[src/rtl/ehr_bypass_fifo.sv]
// rtl/ehr_bypass_fifo.sv - circular-buffer FIFO with registered enq_ready
// Optional empty-FIFO enq-to-deq bypass when EHR_BYPASS_FIFO_BYPASS_EN is defined.
module ehr_bypass_fifo #(
   parameter int WIDTH = 32,
   parameter int DEPTH = 4
) (
   input  logic                     clk,
   input  logic                     rst_n,
   input  logic                     clear,
   input  logic                     enq_valid,
   output logic                     enq_ready,
   input  logic [WIDTH-1:0]         enq_data,
   output logic                     deq_valid,
   input  logic                     deq_ready,
   output logic [WIDTH-1:0]         deq_data,
   output logic [$clog2(DEPTH):0]   count
);

   localparam int AW = $clog2(DEPTH);
   localparam int CW = AW + 1;
   localparam logic [CW-1:0] FULL_COUNT = CW'(DEPTH);
   localparam logic [AW-1:0] PTR_ONE    = AW'(1);
   localparam logic [CW-1:0] CNT_ONE    = CW'(1);

   logic [WIDTH-1:0] r_mem [DEPTH];
   logic [AW-1:0]    r_head;
   logic [AW-1:0]    r_tail;
   logic [CW-1:0]    r_count;
   logic [CW-1:0]    w_count_nxt;

   logic w_empty;
   logic w_full;
   logic w_enq_fire;
   logic w_deq_fire;
   logic w_pass;
   logic w_do_enq;
   logic w_do_deq;

   assign w_empty   = (r_count == '0);
   assign w_full    = (r_count == FULL_COUNT);
   assign enq_ready = !w_full;
   assign count     = r_count;

`ifdef EHR_BYPASS_FIFO_BYPASS_EN
   // Empty FIFO presents the producer's word directly to the consumer.
   assign deq_valid = w_empty ? enq_valid : 1'b1;
   assign deq_data  = w_empty ? (enq_valid ? enq_data : '0) : r_mem[r_head];
   assign w_pass    = w_empty & w_enq_fire & w_deq_fire;
`else
   assign deq_valid = !w_empty;
   assign deq_data  = deq_valid ? r_mem[r_head] : '0;
   assign w_pass    = 1'b0;
`endif

   assign w_enq_fire = enq_valid & enq_ready;
   assign w_deq_fire = deq_valid & deq_ready;
   // A passed-through word touches neither memory, pointers nor count.
   assign w_do_enq   = w_enq_fire & !w_pass;
   assign w_do_deq   = w_deq_fire & !w_pass;

   always_comb begin
      w_count_nxt = r_count;
      if (clear) begin
         w_count_nxt = '0;
      end else if (w_do_enq && !w_do_deq) begin
         w_count_nxt = r_count + CNT_ONE;
      end else if (!w_do_enq && w_do_deq) begin
         w_count_nxt = r_count - CNT_ONE;
      end
   end

   always_ff @(posedge clk or negedge rst_n) begin
      if (!rst_n) begin
         r_head  <= '0;
         r_tail  <= '0;
         r_count <= '0;
      end else begin
         r_count <= w_count_nxt;
         if (clear) begin
            r_head <= '0;
            r_tail <= '0;
         end else begin
            if (w_do_enq) r_tail <= r_tail + PTR_ONE;
            if (w_do_deq) r_head <= r_head + PTR_ONE;
         end
      end
   end

   // Storage is deliberately left unreset.
   always_ff @(posedge clk) begin
      if (w_do_enq && !clear) begin
         r_mem[r_tail] <= enq_data;
      end
   end

endmodule
[config.mk]
export PLATFORM = asap7
export DESIGN_NAME = ehr_bypass_fifo
export DESIGN_NICKNAME = d
export VERILOG_FILES = /design/src/rtl/ehr_bypass_fifo.sv
export SDC_FILE = /design/constraint.sdc
export NUM_CORES = 1
export LEC_CHECK = 0
export BUFFER_PORTS_ARGS = -buffer_cell BUFx2_ASAP7_75t_R
export CAP_MARGIN = 20
export CORE_MARGIN = 1
export CORE_UTILIZATION = 62
export CORNER = WC
export DETAILED_ROUTE_END_ITERATION = 10
export PLACE_DENSITY = 0.89
export SETUP_SLACK_MARGIN = 10.0
export SYNTH_ARGS = -nofsm -noshare
export SYNTH_HDL_FRONTEND = slang
export SYNTH_SLANG_ARGS = --single-unit
[constraint.sdc]
# times in ps, capacitances in fF
create_clock -name clk -period 488 [get_ports clk]
set_input_delay 0 -clock clk [delete_from_list [all_inputs] [get_ports clk]]
set_output_delay 0 -clock clk [all_outputs]
set_load 2 [all_outputs]
==> reports/results.txt, run 1 <==
First-pass DRT Iterations = 4
PD cells = 8490 nW/um^2
Setup-failing EPs final = 0
Ant. Diodes = 0
Largest net degree at the start of global routing = 77
Critical R2R Capture = r_mem[0][20]
Synth warnings = 1
Fin crit period = 472 ps
Top-count cell post-synth = DFFHQNx1
Die height = 14.4 um
Pwr Total = 0.000984 W
Global-route usage over all layers = 13.0%
Actual slew at the worst max-slew pin = 214 ps
TritonCTS clock tree = built
Core Box Area = 150 um^2
Worst-case reg-to-reg path depth = 6
Number of remaining DRC errors = 0
Iter 0 DRT Violations = 159
Clk slew on worst S/H paths = 22 ps
Register area share after synthesis = 42.0%
# IOs = 74
Final Routed Wirelength = 2.25 mm
Hold Crit Class = in -> reg
Critical-path top delay cell = DFFASRHQNx1
Post-Synthesis Cells = 762
Vias in the first global route = 7,472
Worst setup SP type = register
Synth area leader = DFFHQNx1
Buf/Inv on CP = 3
Clk Latency, worst-skew pair = 125 ps
Area of the mapped netlist = 95.3 um^2
Hold path depth = 6
Area grow syn2layout = 21.6%
Cell breakdown of the critical path = BUFx6f > BUFx6f > NAND2x1 > OA211x2 > OA21x2 > BUFx2
Req. time, crit path = 488 ps
Die Width = 14.4 um
Fin nets = 1,003
Worst EP arrival = 472 ps
Starting Density = 63.4%
Fmax = 2.12 GHz
Fin cells = 1,066
Outcome = completed
CTS Buf Count = 17
Routability cong. = 0.543
Port bufs = 73
Final Slew Violations = 0
Area contributors post-synth = DFFHQNx1 39%, OA21x2 11%, OA211x2 8.0%, OR3x1 6.4%, AO21x1 6.0%
Peak supply drop = 0.00262 V
FP Rows = 45
Worst Hold End = count[1]
Post-DP HPWL = 1.23 mm
FF-to-FF setup slack = 55 ps
Distinct cell type count of the synthesized netlist = 26
CP delay by family, top = buffers and inverters
Synth top area share = 39.2%
CP max FO = 40
Placed inst area = 99.4 um^2
RSZ-0062 raised after global routing = no
RR Startpoint = count[2]
Commonest cells post-synth = 128 x DFFHQNx1, 104 x INVx1, 98 x OA21x2
Async set-reset flop share out of synthesis = 5.19%
Hold Worst Slack = 3.24 ps
Dpl cells = 887
DRT antenna net count = 0
Hold Crit Start = enq_valid
Clk sinks = 135
Avg Inst Size Synth = 0.125 um^2
Final Hold Vio Count = 0
GR Overflow Total = 0
Die area = 207 um^2
Yosys reg bits = 135
Via density = 7.45
Leak = 1410 nW
Share of layout cells above drive strength 1 = 46.1%
Via count = 7,939
Avg WL per Cell = 2.11 um
Final Instance Area = 116 um^2
Synth Flop Type = DFFHQNx1
CP Class = reg -> out
CTS max path bufs = 2
Global-route wire length before repair = 3.52 mm
Worst path most repeated cell = BUFx6f
Fin crit share = 96.7%
H-tree lvl count = 4
CTS Root Cell = BUFx4
Setup Skew = 8.07 ps
CP max stage delay = 87 ps
CP endpoint kind = output pin
Max-Cap Viols = 0
Worst slew margin = 33.0%
Final TNS setup = 0 ps
==> area by class of cell <==
cell class              instances  area [um^2]
multi-input cells             454         44.7
flip-flops and latches        135         40.0
fillers                       637         34.4
repair buffers                246         18.6
clock buffers                  29         5.03
inverters                     105         4.62
well taps                      90         2.62
tie cells                       7        0.306
==> metal layers <==
layer | vias up | routed length [um] | global-route usage [%]
M1 | 2965 | - | -
M2 | 4155 | 693 | 27.1
M3 | 722 | 1170 | 27.5
M4 | 95 | 312 | 3.98
M5 | 2 | 71 | 4.30
M6 | 0 | 1 | 0
M7 | - | 0 | 0
==> worst max path at each step <==
stage	from	to	slack [ps]	cells after the start
after floorplan	count[0]	r_tail[1]	142	7
after global placement	count[1]	count[0]	95	5
after detailed placement	count[1]	count[0]	87	5
after CTS	r_head[0]	deq_data[27]	8	5
after global routing	count[1]	deq_data[19]	7	5
final	r_head[0]	deq_data[30]	16	6
==> placed cells by master, fill, tap and decap left out, drive strengths merged <==
cell type	Yosys	final
OR2	1	1
AOI21	35	35
AO21	65	65
BUF	67	275
OAI21	2	2
NAND3	1	1
NAND2	67	67
XNOR2	3	3
AOI22	1	1
NOR3	1	1
TIEHI	1	7
AND3	39	39
DFFHQN	128	128
NOR2	2	2
INV	105	105
AND2	4	4
OR3	70	70
OA21	98	98
DFFASRHQN	7	7
OA211	65	65
==> state kept, by name, indices dropped and copies added, names as in the netlist <==
name and count:
count 3, r_tail 2, r_head 2, r_mem 128
==> power by group <==
part           internal, W  switching [W]
combinational     0.000157       0.000122
sequential        0.000403      0.0000450
clock             0.000161      0.0000945
total             0.000721       0.000262
==> logic make-up (layout without fill, tap and decap cells) <==
group / after synthesis / in the layout / share of synthesized area (%)
AOI/OAI and AO/OA: 266 / 266 / 29.1
xor gates and xnor gates: 3 / 3 / 0.505
buffers and inverters: 172 / 380 / 11.0
DFF: 135 / 135 / 42.0
other: 1 / 7 / 0.0459
and+or+nand+nor: 185 / 185 / 17.3
==> repair_timing <==
action | CTS | global route
hold buffers | 146 | 0
gates cloned | 0 | 2
setup buffers | 0 | 2
resized for setup | 9 | 9
endpoints found under the setup margin | 32 | 30
endpoints found under the hold margin | 142 | 0
==> through the flow <==
stage / utilization (%) / setup WS, ps
finish: 77.1 / 15.9
global route: 77.1 / 7.01
detailed placement: 66.2 / 87.3
floorplan: - / 142
global placement: 66.2 / 94.6
CTS: 76.7 / 8.06
==> tightest hold or removal path, stage by stage <==
cell and delay [ps]:
BUFx2 23, BUFx2 34, AND3x1 31, OAI21x1 21, AOI21x1 14, BUFx2 28
Power figures use the tool's default switching activity.
==> inputs of run 2 (changes only) <==
--- a/config.mk
+++ b/config.mk
@@ -8,10 +8,10 @@
 export BUFFER_PORTS_ARGS = -buffer_cell BUFx2_ASAP7_75t_R
 export CAP_MARGIN = 20
 export CORE_MARGIN = 1
-export CORE_UTILIZATION = 62
+export CORE_UTILIZATION = 59
 export CORNER = WC
 export DETAILED_ROUTE_END_ITERATION = 10
-export PLACE_DENSITY = 0.89
+export PLACE_DENSITY = 0.85
 export SETUP_SLACK_MARGIN = 10.0
 export SYNTH_ARGS = -nofsm -noshare
 export SYNTH_HDL_FRONTEND = slang
==> constraint.sdc (replaced) <==
# times in ps, capacitances in fF
create_clock -name clk -period 470 [get_ports clk]
set_input_delay 0 -clock clk [delete_from_list [all_inputs] [get_ports clk]]
set_output_delay 0 -clock clk [all_outputs]
set_load 2 [all_outputs]
==> run 2 against run 1 <==
Against the previous run: clock skew fell by 1.2 ps; die area rose by 4.4%; core utilization fell by 2.0 points; total power rose by 5.7%; sequential power rose by 4%; flip-flop and latch count did not move; setup slack improved by 0.95 ps; critical path type unchanged; highest routed layer unchanged.
==> reports/results.txt, run 2 (synthesis results as in run 1) <==
Worst EP arrival = 453 ps (was 472 ps)
Avg WL per Cell = 1.98 um (was 2.11 um)
# IOs = 74 (unchanged)
Number of remaining DRC errors = 0 (unchanged)
GR Layer Usage M2 = 25.5% (was 27.1%)
Place WS = 66.6 ps (was 87.3 ps)
Most frequent cells in the layout = 238 x BUFx2, 128 x DFFHQNx1, 103 x INVx1 (was 239 x BUFx2, 128 x DFFHQNx1, 103 x INVx1)
Leading cell type in the layout, fill and taps excluded = BUFx2 (unchanged)
Via count = 7,711 (was 7,939)
Peak supply drop = 0.00274 V (was 0.00262 V)
Via density = 7.15 (was 7.45)
Req. time, crit path = 470 ps (was 488 ps)
Dpl cells = 890 (was 887)
Final Routed Wirelength = 2.14 mm (was 2.25 mm)
Max-Cap Viols = 0 (unchanged)
Final Hold Vio Count = 0 (unchanged)
Setup ws final = 16.9 ps (was 15.9 ps)
CTS Root Cell = BUFx4 (unchanged)
RSZ-0062 raised after global routing = yes (was no)
Ant. Diodes = 0 (unchanged)
Worst-case reg-to-reg path depth = 7 (was 6)
M3 Usage GRT = 27.0% (was 27.5%)
Setup Skew = 6.84 ps (was 8.07 ps)
Leak = 1460 nW (was 1410 nW)
Routability cong. = 0.541 (was 0.543)
First-pass DRT Iterations = 6 (was 4)
TritonCTS clock tree = built (unchanged)
Post-layout util = 75.1% (was 77.1%)
Clk slew on worst S/H paths = 22 ps (about the same)
Starting Density = 60.7% (was 63.4%)
Core Box Area = 157 um^2 (was 150 um^2)
CP max stage delay = 90 ps (was 87 ps)
FF-to-FF setup slack = 34 ps (was 55 ps)
Actual slew at the worst max-slew pin = 199 ps (was 214 ps)
Setup-failing EPs final = 0 (unchanged)
Global-route usage over all layers = 12.3% (was 13.0%)
Die Width = 14.7 um (was 14.4 um)
Gr busiest metal = M3 (unchanged)
Worst slew margin = 37.7% (was 33.0%)
Cell breakdown of the critical path = BUFx6f > BUFx12f > NAND2x1 > OA211x2 > OA21x2 > BUFx2 (was BUFx6f > BUFx6f > NAND2x1 > OA211x2 > OA21x2 > BUFx2)
Hold Worst Slack = 6.28 ps (was 3.24 ps)
Buf/Inv on CP = 3 (unchanged)
H-tree lvl count = 4 (unchanged)
Iter 0 DRT Violations = 194 (was 159)
CP max FO = 32 (was 40)
Critical-path top delay cell = DFFASRHQNx1 (unchanged)
Clk Latency, worst-skew pair = 122 ps (was 125 ps)
Hold Crit Class = in -> reg (unchanged)
Die area = 216 um^2 (was 207 um^2)
Fmax = 2.21 GHz
CP Class = reg -> out (unchanged)
Area grow syn2layout = 23.7% (was 21.6%)
Final Slew Violations = 0 (unchanged)
Port bufs = 73 (unchanged)
Share of layout cells above drive strength 1 = 46.8% (was 46.1%)
GR Overflow Total = 0 (unchanged)
M4 GRT Util = 3.37% (was 3.98%)
Fin crit share = 96.4%
Die height = 14.7 um (was 14.4 um)
Fin nets = 1,010 (was 1,003)
Global-route wire length before repair = 3.44 mm (was 3.52 mm)
DRT antenna net count = 0 (unchanged)
Largest net degree at the start of global routing = 35 (was 77)
CP endpoint kind = output pin (unchanged)
Vias in the first global route = 7,501 (was 7,472)
Hold path depth = 6 (unchanged)
Final TNS setup = 0 ps (unchanged)
CTS Buf Count = 17 (unchanged)
Reg with most FFs = r_mem (unchanged)
PD cells = 8830 nW/um^2 (was 8490 nW/um^2)
Fin cells = 1,078 (was 1,066)
CP delay by family, top = buffers and inverters (unchanged)
CTS max path bufs = 2 (unchanged)
Critical path depth = 6 (unchanged)
Fin crit period = 453 ps
Post-DP HPWL = 1.25 mm (was 1.23 mm)
FP Rows = 46 (was 45)
Max reg flops = 128 (unchanged)
Clk sinks = 135 (unchanged)
Outcome = completed (unchanged)
Worst setup SP type = register (unchanged)
run 2: where the power goes:
part	switching [W]	internal (W)	leakage, nW
logic	0.000124	0.000165	951
clock network	0.000101	0.000184	112
registers	0.0000464	0.000419	399
run 2: final cells by class:
class | count | area (um^2)
clock buffers | 28 | 5.34
clock inverters | 4 | 0.292
fillers | 701 | 39.1
inverters | 105 | 4.65
multi-input cells | 454 | 44.8
flip-flops and latches | 135 | 40.0
well taps | 92 | 2.68
tie cells | 7 | 0.306
repair buffers | 253 | 19.8
run 2: final timing paths:
path                               from            to
hold / removal                enq_valid      count[1]
setup / recovery              r_head[0]  deq_data[25]
max in group asynchronous         rst_n     r_head[1]
setup reg to reg               count[1]  r_mem[0][19]
hold reg to reg            r_mem[1][24]  r_mem[1][24]
min in group asynchronous         rst_n      count[0]
run 2: per-stage QoR:
step | total power, W | cell area (um^2)
final | 0.00104 | 118
after global routing | 0.00107 | 118
after CTS | 0.00103 | 117
after detailed placement | 0.000724 | 99.6
after global placement | 0.000717 | 99.6
after floorplan | 0.000689 | 95.5
run 2: metal layers:
layer,wire (um),vias to the layer above,share of wire [%]
M1,-,2981,-
M2,684,4099,32
M3,1120,553,52
M4,261,76,12
M5,68,2,3.2
M6,2,0,0.094
M7,0,-,0
run 2: timing repair:
action	in CTS	in global routing
hold buffers	146	0
resized for setup	21	13
gates cloned	1	2
endpoints found under the setup margin	32	32
hold endpoints to repair	142	0
pin swaps	0	0
setup buffers	6	1
run 2: worst register-to-register path: cells and delay by family (launching register included):
family	cells	stage delay (ps)
flops	1	96
simple gates	1	24
compound gates	3	146
buf+inv	3	163
==> inputs of run 3 (changes only) <==
--- a/config.mk
+++ b/config.mk
@@ -5,13 +5,13 @@
 export SDC_FILE = /design/constraint.sdc
 export NUM_CORES = 1
 export LEC_CHECK = 0
-export BUFFER_PORTS_ARGS = -buffer_cell BUFx2_ASAP7_75t_R
 export CAP_MARGIN = 20
 export CORE_MARGIN = 1
-export CORE_UTILIZATION = 59
+export CORE_UTILIZATION = 62
 export CORNER = WC
 export DETAILED_ROUTE_END_ITERATION = 10
-export PLACE_DENSITY = 0.85
+export DONT_BUFFER_PORTS = 1
+export PLACE_DENSITY = 0.8
 export SETUP_SLACK_MARGIN = 10.0
 export SYNTH_ARGS = -nofsm -noshare
 export SYNTH_HDL_FRONTEND = slang
==> run 3 against run 2 <==
Against the previous run: clock skew is 2.1 ps higher; register-to-register slack better by 9 ps; cell count is 0.83% lower; maximum frequency is 1.8% higher; global-route usage hardly changed; total power is 0.67% higher; sequential power hardly changed; first-iteration DRC count is 24% higher; clock power is 6% higher; non-clock buffer count is 7 lower; critical path type unchanged.
==> reports/results.txt, run 3 (synthesis results as in run 1) <==
Area grow syn2layout = 22.8% (was 23.7%)
Post-DP HPWL = 1.18 mm (was 1.25 mm)
Starting Density = 63.4% (was 60.7%)
Final Hold Vio Count = 0 (unchanged)
Filler Cell Count = 605 (was 701)
Die Width = 14.4 um (was 14.7 um)
Iter 0 DRT Violations = 240 (was 194)
Setup Skew = 8.97 ps (was 6.84 ps)
CTS Root Cell = BUFx4 (unchanged)
Placed inst area = 94.4 um^2 (was 99.6 um^2)
Final Routed Wirelength = 2.16 mm (was 2.14 mm)
Outcome = completed (unchanged)
Clk sinks = 135 (unchanged)
Global-route usage over all layers = 12.4% (was 12.3%)
CTS Buf Count = 17 (unchanged)
Share of layout cells above drive strength 1 = 46.4% (was 46.8%)
Pwr Total = 0.00105 W (was 0.00104 W)
Fin crit share = 94.7% (was 96.4%)
Via density = 7.26 (was 7.15)
Worst slew margin = 40.3% (was 37.7%)
Cell breakdown of the critical path = BUFx2 > NAND3x2 > BUFx6f > OA21x2 (was BUFx6f > BUFx12f > NAND2x1 > OA211x2 > OA21x2 > BUFx2)
Worst setup SP type = register (unchanged)
Leak = 1450 nW (was 1460 nW)
Worst EP arrival = 445 ps (was 453 ps)
Req. time, crit path = 470 ps (about the same)
Fin nets = 1,003 (was 1,010)
Number of remaining DRC errors = 0 (unchanged)
Die area = 207 um^2 (was 216 um^2)
Critical-path top delay cell = DFFASRHQNx1 (unchanged)
CP max stage delay = 109 ps (was 90 ps)
Final Slew Violations = 0 (unchanged)
Peak supply drop = 0.00299 V (was 0.00274 V)
Largest net degree at the start of global routing = 43 (was 35)
Clk Latency, worst-skew pair = 125 ps (was 122 ps)
DRT antenna net count = 0 (unchanged)
Clk slew on worst S/H paths = 21 ps (was 22 ps)
GR Overflow Total = 0 (unchanged)
Most frequent cells in the layout = 233 x BUFx2, 128 x DFFHQNx1, 103 x INVx1 (was 238 x BUFx2, 128 x DFFHQNx1, 103 x INVx1)
Actual slew at the worst max-slew pin = 191 ps (was 199 ps)
Core Box Area = 150 um^2 (was 157 um^2)
Final TNS setup = 0 ps (unchanged)
CP endpoint kind = output pin (unchanged)
Post-layout util = 77.9% (was 75.1%)
Final Instance Area = 117 um^2 (was 118 um^2)
CP Class = reg -> out (unchanged)
First-pass DRT Iterations = 4 (was 6)
Avg WL per Cell = 2.02 um (was 1.98 um)
Max-Cap Viols = 0 (unchanged)
Ant. Diodes = 0 (unchanged)
TritonCTS clock tree = built (unchanged)
Global-route wire length before repair = 3.33 mm (was 3.44 mm)
Via count = 7,763 (was 7,711)
Fin crit period = 445 ps (was 453 ps)
# IOs = 74 (unchanged)
Routability cong. = 0.557 (was 0.541)
Vias in the first global route = 6,848 (was 7,501)
Hold Crit Class = in -> reg (unchanged)
Reg with most FFs = r_mem (unchanged)
RSZ-0062 raised after global routing = no (was yes)
FP Rows = 45 (was 46)
Setup-failing EPs final = 0 (unchanged)
CTS max path bufs = 2 (unchanged)
PD cells = 8950 nW/um^2 (was 8830 nW/um^2)
Max reg flops = 128 (unchanged)
H-tree lvl count = 4 (unchanged)
Port bufs = 0 (was 73)
CP max FO = 18 (was 32)
Fmax = 2.25 GHz (was 2.21 GHz)
Leading cell type in the layout, fill and taps excluded = BUFx2 (unchanged)
Die height = 14.4 um (was 14.7 um)
## run 3: changes by cell type in the layout (fill, tap and decap cells not counted), sizes merged
| cell | change |
|---|---|
| BUF | -4 |
| INV | -3 |
## run 3: per-stage QoR
| stage | hold WS (ps) | std cells | setup WS [ps] |
|---|---|---|---|
| final | 7.15 | 1069 | 24.9 |
| after global routing | 5.06 | 1069 | 12.1 |
| after CTS | -67.8 | 1020 | 10.3 |
| after detailed placement | -28.0 | 817 | 83.2 |
| after global placement | -28.0 | 817 | 88.5 |
| after floorplan | -28.2 | 768 | 124 |
## run 3: worst paths after layout
path | cells past startpoint | endpoint | startpoint | slack, ps
worst min register to register | 2 | r_mem[1][6] | r_mem[1][6] | 98
max in group asynchronous | 7 | r_head[1] | rst_n | 421
worst min-delay path | 6 | count[1] | enq_valid | 7
worst max register to register | 7 | r_tail[1] | count[1] | 42
worst max-delay path | 4 | deq_data[31] | count[1] | 25
min in group asynchronous | 7 | r_tail[1] | rst_n | 15
## run 3: critical path, delay by kind of cell (launching register included)
family / cells / cell delay, ps
buffers and inverters: 2 / 111
and+or+nand+nor: 1 / 50
DFF: 1 / 109
AOI/OAI and AO/OA: 1 / 48
## run 3: power breakdown
part	switching, W	internal, W	leakage, nW	total, W
clock network	0.000102	0.000200	121	0.000302
logic	0.000121	0.000157	932	0.000280
registers	0.0000465	0.000419	399	0.000466
total	0.000270	0.000776	1450	0.00105
## run 3: area by class of cell
class	count	area, um^2	area share [%]
multi-input cells	454	44.8	38.3
flip-flops and latches	135	40.0	34.2
repair buffers	246	18.6	15.9
clock buffers	31	5.89	5.04
inverters	105	4.62	3.95
well taps	90	2.62	2.24
tie cells	7	0.306	0.262
clock inverters	1	0.0729	0.0623
## run 3: metal layers
metal  global-route usage, %  routed length, um
M2                      27.4                717
M3                      26.0               1090
M4                      3.52                295
M5                      3.08                 58
M6                         0                  0
M7                         0                  1
## run 3: repair_timing
| item | 4_1_cts | 5_1_grt |
|---|---|---|
| endpoints found under the hold margin | 142 | 92 |
| setup endpoints to repair | 32 | 32 |
| hold buffers | 171 | 48 |
| resized for setup | 18 | 8 |
| setup buffers | 0 | 1 |
